<file path="src/rtl/ft600_fifo_responder_if.sv">
// FT600 245-style synchronous FIFO bus as seen between the FPGA master and
// the chip-side responder. The responder's data drive is split into value and
// enable; whoever owns the pad builds the tristate.
interface ft600_fifo_responder_if #(
    parameter int DATA_W = 16,
    parameter int BE_W   = 2
);
    logic              rxf_n;
    logic              txe_n;
    logic              oe_n;
    logic              rd_n;
    logic              wr_n;
    logic [BE_W-1:0]   be;
    logic [DATA_W-1:0] master_data;
    logic [DATA_W-1:0] resp_data;
    logic              resp_oe;

    modport master (
        input  rxf_n, txe_n, resp_data, resp_oe,
        output oe_n, rd_n, wr_n, be, master_data
    );

    modport slave (
        output rxf_n, txe_n, resp_data, resp_oe,
        input  oe_n, rd_n, wr_n, be, master_data
    );
endinterface

</file>
<file path="src/rtl/ft600_fifo_responder.sv">
// Chip-side model of the FT600 synchronous FIFO interface. Host command words
// queue in the h2f FIFO and are read out by the master over RXF_n/OE_n/RD_n;
// words the master writes over TXE_n/WR_n land in the f2h FIFO for the host
// side to drain. Protocol violations raise sticky flags and are dropped.
module ft600_fifo_responder #(
    parameter int H2F_DEPTH = 16,
    parameter int F2H_DEPTH = 16,
    parameter int DATA_W    = 16,
    parameter int BE_W      = 2
) (
    input  logic                         ft_clk,
    input  logic                         rst,
    ft600_fifo_responder_if.slave        ft,
    input  logic                         cmd_valid,
    input  logic [DATA_W-1:0]            cmd_data,
    output logic                         cmd_ready,
    input  logic                         txe_hold,
    output logic                         f2h_valid,
    output logic [DATA_W-1:0]            f2h_data,
    output logic [BE_W-1:0]              f2h_be,
    input  logic                         f2h_ready,
    output logic [$clog2(H2F_DEPTH):0]   h2f_level,
    output logic [$clog2(F2H_DEPTH):0]   f2h_level,
    output logic                         err_underflow,
    output logic                         err_overflow,
    output logic                         err_conflict
);
    localparam int HAW = $clog2(H2F_DEPTH);
    localparam int FAW = $clog2(F2H_DEPTH);
    localparam int HPW = HAW + 1;
    localparam int FPW = FAW + 1;
    localparam int FW  = DATA_W + BE_W;

    logic [DATA_W-1:0] h2f_mem [H2F_DEPTH];
    logic [FW-1:0]     f2h_mem [F2H_DEPTH];

    logic [HPW-1:0] h2f_wr_ptr, h2f_rd_ptr, h2f_wr_nxt, h2f_rd_nxt, h2f_lvl_nxt, h2f_level_q;
    logic [FPW-1:0] f2h_wr_ptr, f2h_rd_ptr, f2h_wr_nxt, f2h_rd_nxt, f2h_lvl_nxt, f2h_level_q;

    logic rxf_n_q, txe_n_q, post_rst_q;
    logic err_underflow_q, err_overflow_q, err_conflict_q;

    logic h2f_empty, h2f_full, f2h_empty, f2h_full;
    logic push_h, pop_h, push_f, pop_f;
    logic rd_req, wr_req;

    // Pointer-derived status and the per-edge transfer qualifiers.
    always_comb begin
        h2f_empty = (h2f_wr_ptr == h2f_rd_ptr);
        h2f_full  = (h2f_wr_ptr[HAW] != h2f_rd_ptr[HAW]) &&
                    (h2f_wr_ptr[HAW-1:0] == h2f_rd_ptr[HAW-1:0]);
        f2h_empty = (f2h_wr_ptr == f2h_rd_ptr);
        f2h_full  = (f2h_wr_ptr[FAW] != f2h_rd_ptr[FAW]) &&
                    (f2h_wr_ptr[FAW-1:0] == f2h_rd_ptr[FAW-1:0]);

        rd_req = ~ft.oe_n & ~ft.rd_n;
        wr_req = ~ft.wr_n;

        push_h = cmd_valid & ~h2f_full;
        // Pop is gated by the registered RXF_n the master actually sees.
        pop_h  = rd_req & ~rxf_n_q & ~h2f_empty;
        // A write while OE_n is low is a bus conflict and never stored.
        push_f = wr_req & ft.oe_n & ~txe_n_q & ~f2h_full;
        pop_f  = f2h_ready & ~f2h_empty;

        h2f_wr_nxt  = h2f_wr_ptr + HPW'(push_h);
        h2f_rd_nxt  = h2f_rd_ptr + HPW'(pop_h);
        f2h_wr_nxt  = f2h_wr_ptr + FPW'(push_f);
        f2h_rd_nxt  = f2h_rd_ptr + FPW'(pop_f);
        // Pointers wrap modulo 2*DEPTH, so the plain difference is the occupancy.
        h2f_lvl_nxt = h2f_wr_nxt - h2f_rd_nxt;
        f2h_lvl_nxt = f2h_wr_nxt - f2h_rd_nxt;
    end

    // FIFO storage; contents need no reset because the pointers define validity.
    always_ff @(posedge ft_clk) begin
        if (push_h) h2f_mem[h2f_wr_ptr[HAW-1:0]] <= cmd_data;
        if (push_f) f2h_mem[f2h_wr_ptr[FAW-1:0]] <= {ft.be, ft.master_data};
    end

    // Pointers, levels, bus flags and sticky error flags.
    always_ff @(posedge ft_clk) begin
        if (rst) begin
            h2f_wr_ptr      <= '0;
            h2f_rd_ptr      <= '0;
            f2h_wr_ptr      <= '0;
            f2h_rd_ptr      <= '0;
            h2f_level_q     <= '0;
            f2h_level_q     <= '0;
            rxf_n_q         <= 1'b1;
            txe_n_q         <= 1'b1;
            post_rst_q      <= 1'b1;
            err_underflow_q <= 1'b0;
            err_overflow_q  <= 1'b0;
            err_conflict_q  <= 1'b0;
        end else begin
            h2f_wr_ptr  <= h2f_wr_nxt;
            h2f_rd_ptr  <= h2f_rd_nxt;
            f2h_wr_ptr  <= f2h_wr_nxt;
            f2h_rd_ptr  <= f2h_rd_nxt;
            h2f_level_q <= h2f_lvl_nxt;
            f2h_level_q <= f2h_lvl_nxt;
            post_rst_q  <= 1'b0;
            // Both flags stay deasserted through the first edge after reset.
            rxf_n_q     <= post_rst_q | (h2f_lvl_nxt == '0);
            txe_n_q     <= post_rst_q | (f2h_lvl_nxt == FPW'(F2H_DEPTH)) | txe_hold;
            if (rd_req & rxf_n_q)   err_underflow_q <= 1'b1;
            if (wr_req & txe_n_q)   err_overflow_q  <= 1'b1;
            if (wr_req & ~ft.oe_n)  err_conflict_q  <= 1'b1;
        end
    end

    // Bus-side and host-side outputs; both FIFOs are first-word-fall-through.
    always_comb begin
        ft.rxf_n      = rxf_n_q;
        ft.txe_n      = txe_n_q;
        ft.resp_oe    = ~ft.oe_n;
        ft.resp_data  = h2f_empty ? '0 : h2f_mem[h2f_rd_ptr[HAW-1:0]];
        cmd_ready     = ~h2f_full;
        f2h_valid     = ~f2h_empty;
        {f2h_be, f2h_data} = f2h_mem[f2h_rd_ptr[FAW-1:0]];
        h2f_level     = h2f_level_q;
        f2h_level     = f2h_level_q;
        err_underflow = err_underflow_q;
        err_overflow  = err_overflow_q;
        err_conflict  = err_conflict_q;
    end
endmodule

</file>
<file path="src/flat_wrapper.sv">
// flat-port wrapper written by rule: the top's interface ports become plain ports
module ft600_fifo_responder_flat 
#(
    parameter int H2F_DEPTH = 16,
    parameter int F2H_DEPTH = 16,
    parameter int DATA_W    = 16,
    parameter int BE_W      = 2
)
  (ft_clk, rst, cmd_valid, cmd_data, cmd_ready, txe_hold, f2h_valid, f2h_data, f2h_be, f2h_ready, h2f_level, f2h_level, err_underflow, err_overflow, err_conflict, ft_rxf_n, ft_txe_n, ft_resp_data, ft_resp_oe, ft_oe_n, ft_rd_n, ft_wr_n, ft_be, ft_master_data);
  ft600_fifo_responder_if #(.DATA_W(DATA_W), .BE_W(BE_W)) ft_i ();
  input  logic ft_clk;
  input  logic rst;
  input  logic cmd_valid;
  input  logic [DATA_W-1:0] cmd_data;
  output logic cmd_ready;
  input  logic txe_hold;
  output logic f2h_valid;
  output logic [DATA_W-1:0] f2h_data;
  output logic [BE_W-1:0] f2h_be;
  input  logic f2h_ready;
  output logic [$clog2(H2F_DEPTH):0] h2f_level;
  output logic [$clog2(F2H_DEPTH):0] f2h_level;
  output logic err_underflow;
  output logic err_overflow;
  output logic err_conflict;
  output wire logic [$bits(ft_i.rxf_n)-1:0] ft_rxf_n;
  output wire logic [$bits(ft_i.txe_n)-1:0] ft_txe_n;
  output wire logic [$bits(ft_i.resp_data)-1:0] ft_resp_data;
  output wire logic [$bits(ft_i.resp_oe)-1:0] ft_resp_oe;
  input wire logic [$bits(ft_i.oe_n)-1:0] ft_oe_n;
  input wire logic [$bits(ft_i.rd_n)-1:0] ft_rd_n;
  input wire logic [$bits(ft_i.wr_n)-1:0] ft_wr_n;
  input wire logic [$bits(ft_i.be)-1:0] ft_be;
  input wire logic [$bits(ft_i.master_data)-1:0] ft_master_data;
  assign ft_rxf_n = ft_i.rxf_n;
  assign ft_txe_n = ft_i.txe_n;
  assign ft_resp_data = ft_i.resp_data;
  assign ft_resp_oe = ft_i.resp_oe;
  assign ft_i.oe_n = ft_oe_n;
  assign ft_i.rd_n = ft_rd_n;
  assign ft_i.wr_n = ft_wr_n;
  assign ft_i.be = ft_be;
  assign ft_i.master_data = ft_master_data;
  ft600_fifo_responder #(.H2F_DEPTH(H2F_DEPTH), .F2H_DEPTH(F2H_DEPTH), .DATA_W(DATA_W), .BE_W(BE_W)) u_core (.ft_clk(ft_clk), .rst(rst), .ft(ft_i), .cmd_valid(cmd_valid), .cmd_data(cmd_data), .cmd_ready(cmd_ready), .txe_hold(txe_hold), .f2h_valid(f2h_valid), .f2h_data(f2h_data), .f2h_be(f2h_be), .f2h_ready(f2h_ready), .h2f_level(h2f_level), .f2h_level(f2h_level), .err_underflow(err_underflow), .err_overflow(err_overflow), .err_conflict(err_conflict));
endmodule
</file>
<file path="config.mk">
export PLATFORM = asap7
export DESIGN_NAME = ft600_fifo_responder_flat
export DESIGN_NICKNAME = d
export VERILOG_FILES = /design/src/rtl/ft600_fifo_responder_if.sv /design/src/rtl/ft600_fifo_responder.sv /design/src/flat_wrapper.sv
export SDC_FILE = /design/constraint.sdc
export NUM_CORES = 1
export LEC_CHECK = 0
export BUFFER_PORTS_ARGS = -buffer_cell BUFx2_ASAP7_75t_R
export CORE_MARGIN = 2.5
export CORE_UTILIZATION = 40
export CORNER = WC
export DETAILED_ROUTE_END_ITERATION = 16
export GPL_ROUTABILITY_DRIVEN = 0
export HOLD_SLACK_MARGIN = 2.0
export RECOVER_POWER = 25
export SYNTH_ARGS = -nofsm -noshare
export SYNTH_HDL_FRONTEND = slang
export SYNTH_SLANG_ARGS = --single-unit
</file>
<file path="constraint.sdc">
# times in ps, capacitances in fF
create_clock -name ft_clk -period 657 [get_ports ft_clk]
set_input_delay 131.4 -clock ft_clk [delete_from_list [all_inputs] [get_ports ft_clk]]
set_output_delay 131.4 -clock ft_clk [all_outputs]
set_load 1 [all_outputs]
</file>
==> summary.md <==
| Metric | Value |
|---|---|
| Status | complete, but fails checks |
| Failing checks | negative setup slack |
| Syn Area/Cell | 0.125 sq um |
| Die height | 36.7 um |
| Routed length per placed instance | 2.61 um |
| M2 Routed Length | approximately 3900 um |
| Worst hold-check path type | input pin to register |
| Mapped Area | 402 sq um |
| M4 wire len | between 600 and 700 um |
| Int Pwr | 1.45 mW |
| Final Hold Fails | 0 |
| Maximum VDD drop | 0.00238 V |
| Starting Density | about 40% |
| Non-filler cells in the finished layout | ~3.6k |
| ANT cells | 0 |
| # rows | 116 |
| Largest net degree at the start of global routing | 50 |
| Flops & latches, synth | a little under 600 |
| Setup WS pre-CTS | -9.44 ps |
| Port-buffer cells | 93 |
| TritonCTS clock tree | built |
| Critical path cell sequence | BUFx16f -> BUFx12f -> NAND2x1 -> OA211x2 -> OR3x1 -> AND3x1 -> OA21x2 -> BUFx2 |
| Multi-input logic area | 198 sq um |
| Yosys top cell by area | DFFHQNx1 |
| Worst-Skew Late Latency | 138 ps |
| Sequential Area | 169 sq um |
| Worst Clk Skew | 13.0 ps |
| Vias in the first global route | 23.4k |
| Reg2Reg Depth | 15 |
| Starting DRC count in detailed routing | around 560 |
| Lkg Pwr | ~6100 nW |
| Sw Ratio | 23.8% |
| Synthesis Warnings | 1 |
| Clock Tree Root | BUFx8 |
| # setup viols final | 64 |
| Slew @ Worst Pin | 314 ps |
| Hold path cells | 3 |
| Total Routing Usage GR | 7.90% |
| Vias | 27.3k |
| Clock power frac | 34.5% |
| Total congestion overflow | 0 |
| Max FO, Critical Path | 19 |
| Most area-consuming cells after synthesis | DFFHQNx1 (42%), AO21x1 (11%), NOR2x1 (8.4%) |
| Syn_nets | 3267 |
| Design Power | 1.91 mW |
| Startpoint Class | register |
| Min Clock Period, post-route | 718 ps |
| Register area share after synthesis | 42.1% |
| Worst-path clk slew | 24 ps |
| Core Area | slightly below 1000 sq um |
| M3 wire length | between 4000 and 5000 um |
| Number of I/O pins | 94 |
| Width of the die | 36.7 um |
| H-tree depth | 2 |
| Post-Route WL | 9290 um |
| Initial DRT Pass Iterations | 4 |
| Fin crit share | 109% |
| Part of the power in registers | 50.6% |
| Yosys cell types | 39 |
| First-pass GRT wire length | ~14000 um |
| Max Root-Sink Buffers | 3 |
| Setup Crit Path Kind | register to output pin |
| CP peak stage delay | 100 ps |
| Final WS setup | -60.8 ps |
| CP max-delay cell | DFFHQNx3 |
| Syn-to-layout area delta | 8.10% |
| # fillers | approximately 5k |
| Final Slew Violations | 0 |
| Final nets | 3286 |
| Critical path endpoint category | output pin |
| Critical Path RT | 526 ps |
| TritonCTS buffer count | 36 |
| ANT nets after route | 0 |
| Post-DP HPWL | 5360 um |
| Worst path arrival time | 586 ps |
| Gate power share | 14.9% |
| Worst rel slew slack | 1.73% |
| RSZ-0062 raised after global routing | yes |
| Pwr Density | 4400 nW/um^2 |
| DRC | 0 |
| Max_cap viols | 0 |
| Net Switching | 0.455 mW |
| Drt via density | 7.69 |
| DIE AREA | 1350 sq um |
| Placed insts | ~3.5k |
| Top-area cell type share of the netlist area | between 40% and 50% |
| Synthesized instance count | 3221 |
| CTS sink cnt | 580 |
| FMAX | 1390 MHz |
| Share of layout cells above drive strength 1 | 27.9% |
==> cell usage after synthesis <==
library cell / n
DFFHQNx1: 580
AO21x1: 486
NOR2x1: 387
NAND2x1: 384
INVx1: 297
OA211x2: 254
BUFx2: 228
OA21x2: 223
OR3x1: 103
AND3x1: 72
BUFx3: 28
AND2x2: 24
XNOR2x2: 24
OR2x2: 23
OAI21x1: 18
XOR2x2: 11
BUFx6f: 9
AOI21x1: 8
AND2x4: 7
BUFx4f: 7
AND3x2: 6
AND4x1: 6
OR4x1: 5
OR5x1: 5
AO31x2: 4
FAx1: 4
AND5x1: 3
XNOR2x1: 3
AO221x1: 2
AND4x2: 1
AO33x2: 1
AOI221x1: 1
NAND2x2: 1
NAND3x1: 1
OA31x2: 1
OAI22x1: 1
OR2x6: 1
OR5x2: 1
XOR2x1: 1
==> cell families after synthesis <==
group	synth area share, %
flops	42.1
xor+xnor	1.57
compound gates	24.9
simple gates	22.7
buf+inv	8.51
fa+ha+maj	0.203
==> placed cells by master, fill, tap and decap left out, types with 8 or more instances in the layout <==
master	n
DFFHQNx1	574
AO21x1	486
NOR2x1	387
NAND2x1	383
INVx1	291
OA211x2	254
OA21x2	223
BUFx2	133
OR3x1	103
AND3x1	73
BUFx3	46
BUFx16f	42
BUFx6f	31
BUFx12f	25
AND2x2	24
XNOR2x2	24
OR2x2	23
OAI21x1	18
XOR2x2	11
AOI21x1	8
BUFx8	8
BUFx4f	8
BUFx10	8
==> state kept, by name, summed over array words and instances (netlist names) <==
name	count
u_core.h2f_level	5
u_core.f2h_rd_ptr	5
u_core.post_rst_q	1
u_core.h2f_rd_ptr	5
u_core.f2h_level	5
u_core.err_underflow	1
u_core.f2h_wr_ptr	5
u_core.err_conflict	1
u_core.err_overflow	1
u_core.h2f_wr_ptr	5
u_core.ft.rxf_n	1
u_core.f2h_mem	288
u_core.ft.txe_n	1
u_core.h2f_mem	256
==> power groups by stage <==
| stage | Sequential [mW] | Combinational [mW] | Clock, mW |
|---|---|---|---|
| 5_1_grt | 0.970 | 0.300 | 0.693 |
| 6_report | 0.967 | 0.284 | 0.659 |
| 2_1_floorplan | 0.991 | 0.228 | 0 |
| 3_3_place_gp | 0.994 | 0.271 | 0 |
| 3_5_place_dp | 0.994 | 0.272 | 0 |
| 4_1_cts | 0.968 | 0.284 | 0.667 |
==> timing repair <==
item                       in CTS  in global routing
gates resized for setup       179                 31
setup buffers                   8                  6
setup endpoints to repair      36                 44
gates cloned                   15                  4
hold buffers                    0                  0
pin swaps                      15                 25
==> worst paths after layout <==
kind,start,to,slack (ps)
setup / recovery,u_core.h2f_rd_ptr[0],ft_resp_data[7],-61
hold / removal,ft_rd_n,u_core.err_underflow,39
setup reg to reg,u_core.f2h_rd_ptr[0],u_core.ft.txe_n,-56
hold reg to reg,u_core.err_underflow,u_core.err_underflow,82
==> through the flow <==
step / util (%) / hold slack (ps) / setup TNS (ps) / cell area (sq um)
floorplan: - / 76.3 / -30.3 / 402
global placement: 41.2 / 82.1 / -9.71 / 408
detailed placement: 41.2 / 81.3 / -9.44 / 408
CTS: 43.7 / 28.3 / -1759 / 433
global route: 43.8 / 28.2 / -3373 / 434
finish: 43.8 / 38.9 / -2001 / 434
==> cell type report <==
class,instances,area share (%)
Multi-Input combinational cell,2072,45.7
Sequential cell,580,39.0
Timing Repair Buffer,253,6.78
Clock buffer,53,3.23
Inverter,297,3.03
Tap cell,291,1.95
Clock inverter,10,0.346
==> routing by layer <==
layer	vias to the layer above	part of all wire, %	global-route usage (%)
M7	-	0	0
M6	0	0	0
M5	0	2.0	1.30
M4	140	6.8	1.49
M3	1143	49	16.6
M2	15400	42	18.7
M1	10600	-	-
==> worst max-delay path, delay by kind of cell (launching register included) <==
kind	cells	cell delay, ps
buffers and inverters	3	130
DFF	1	100
and+or+nand+nor	3	95
AOI/OAI and AO/OA	2	90
No activity file was read; power rests on OpenSTA's default activity.
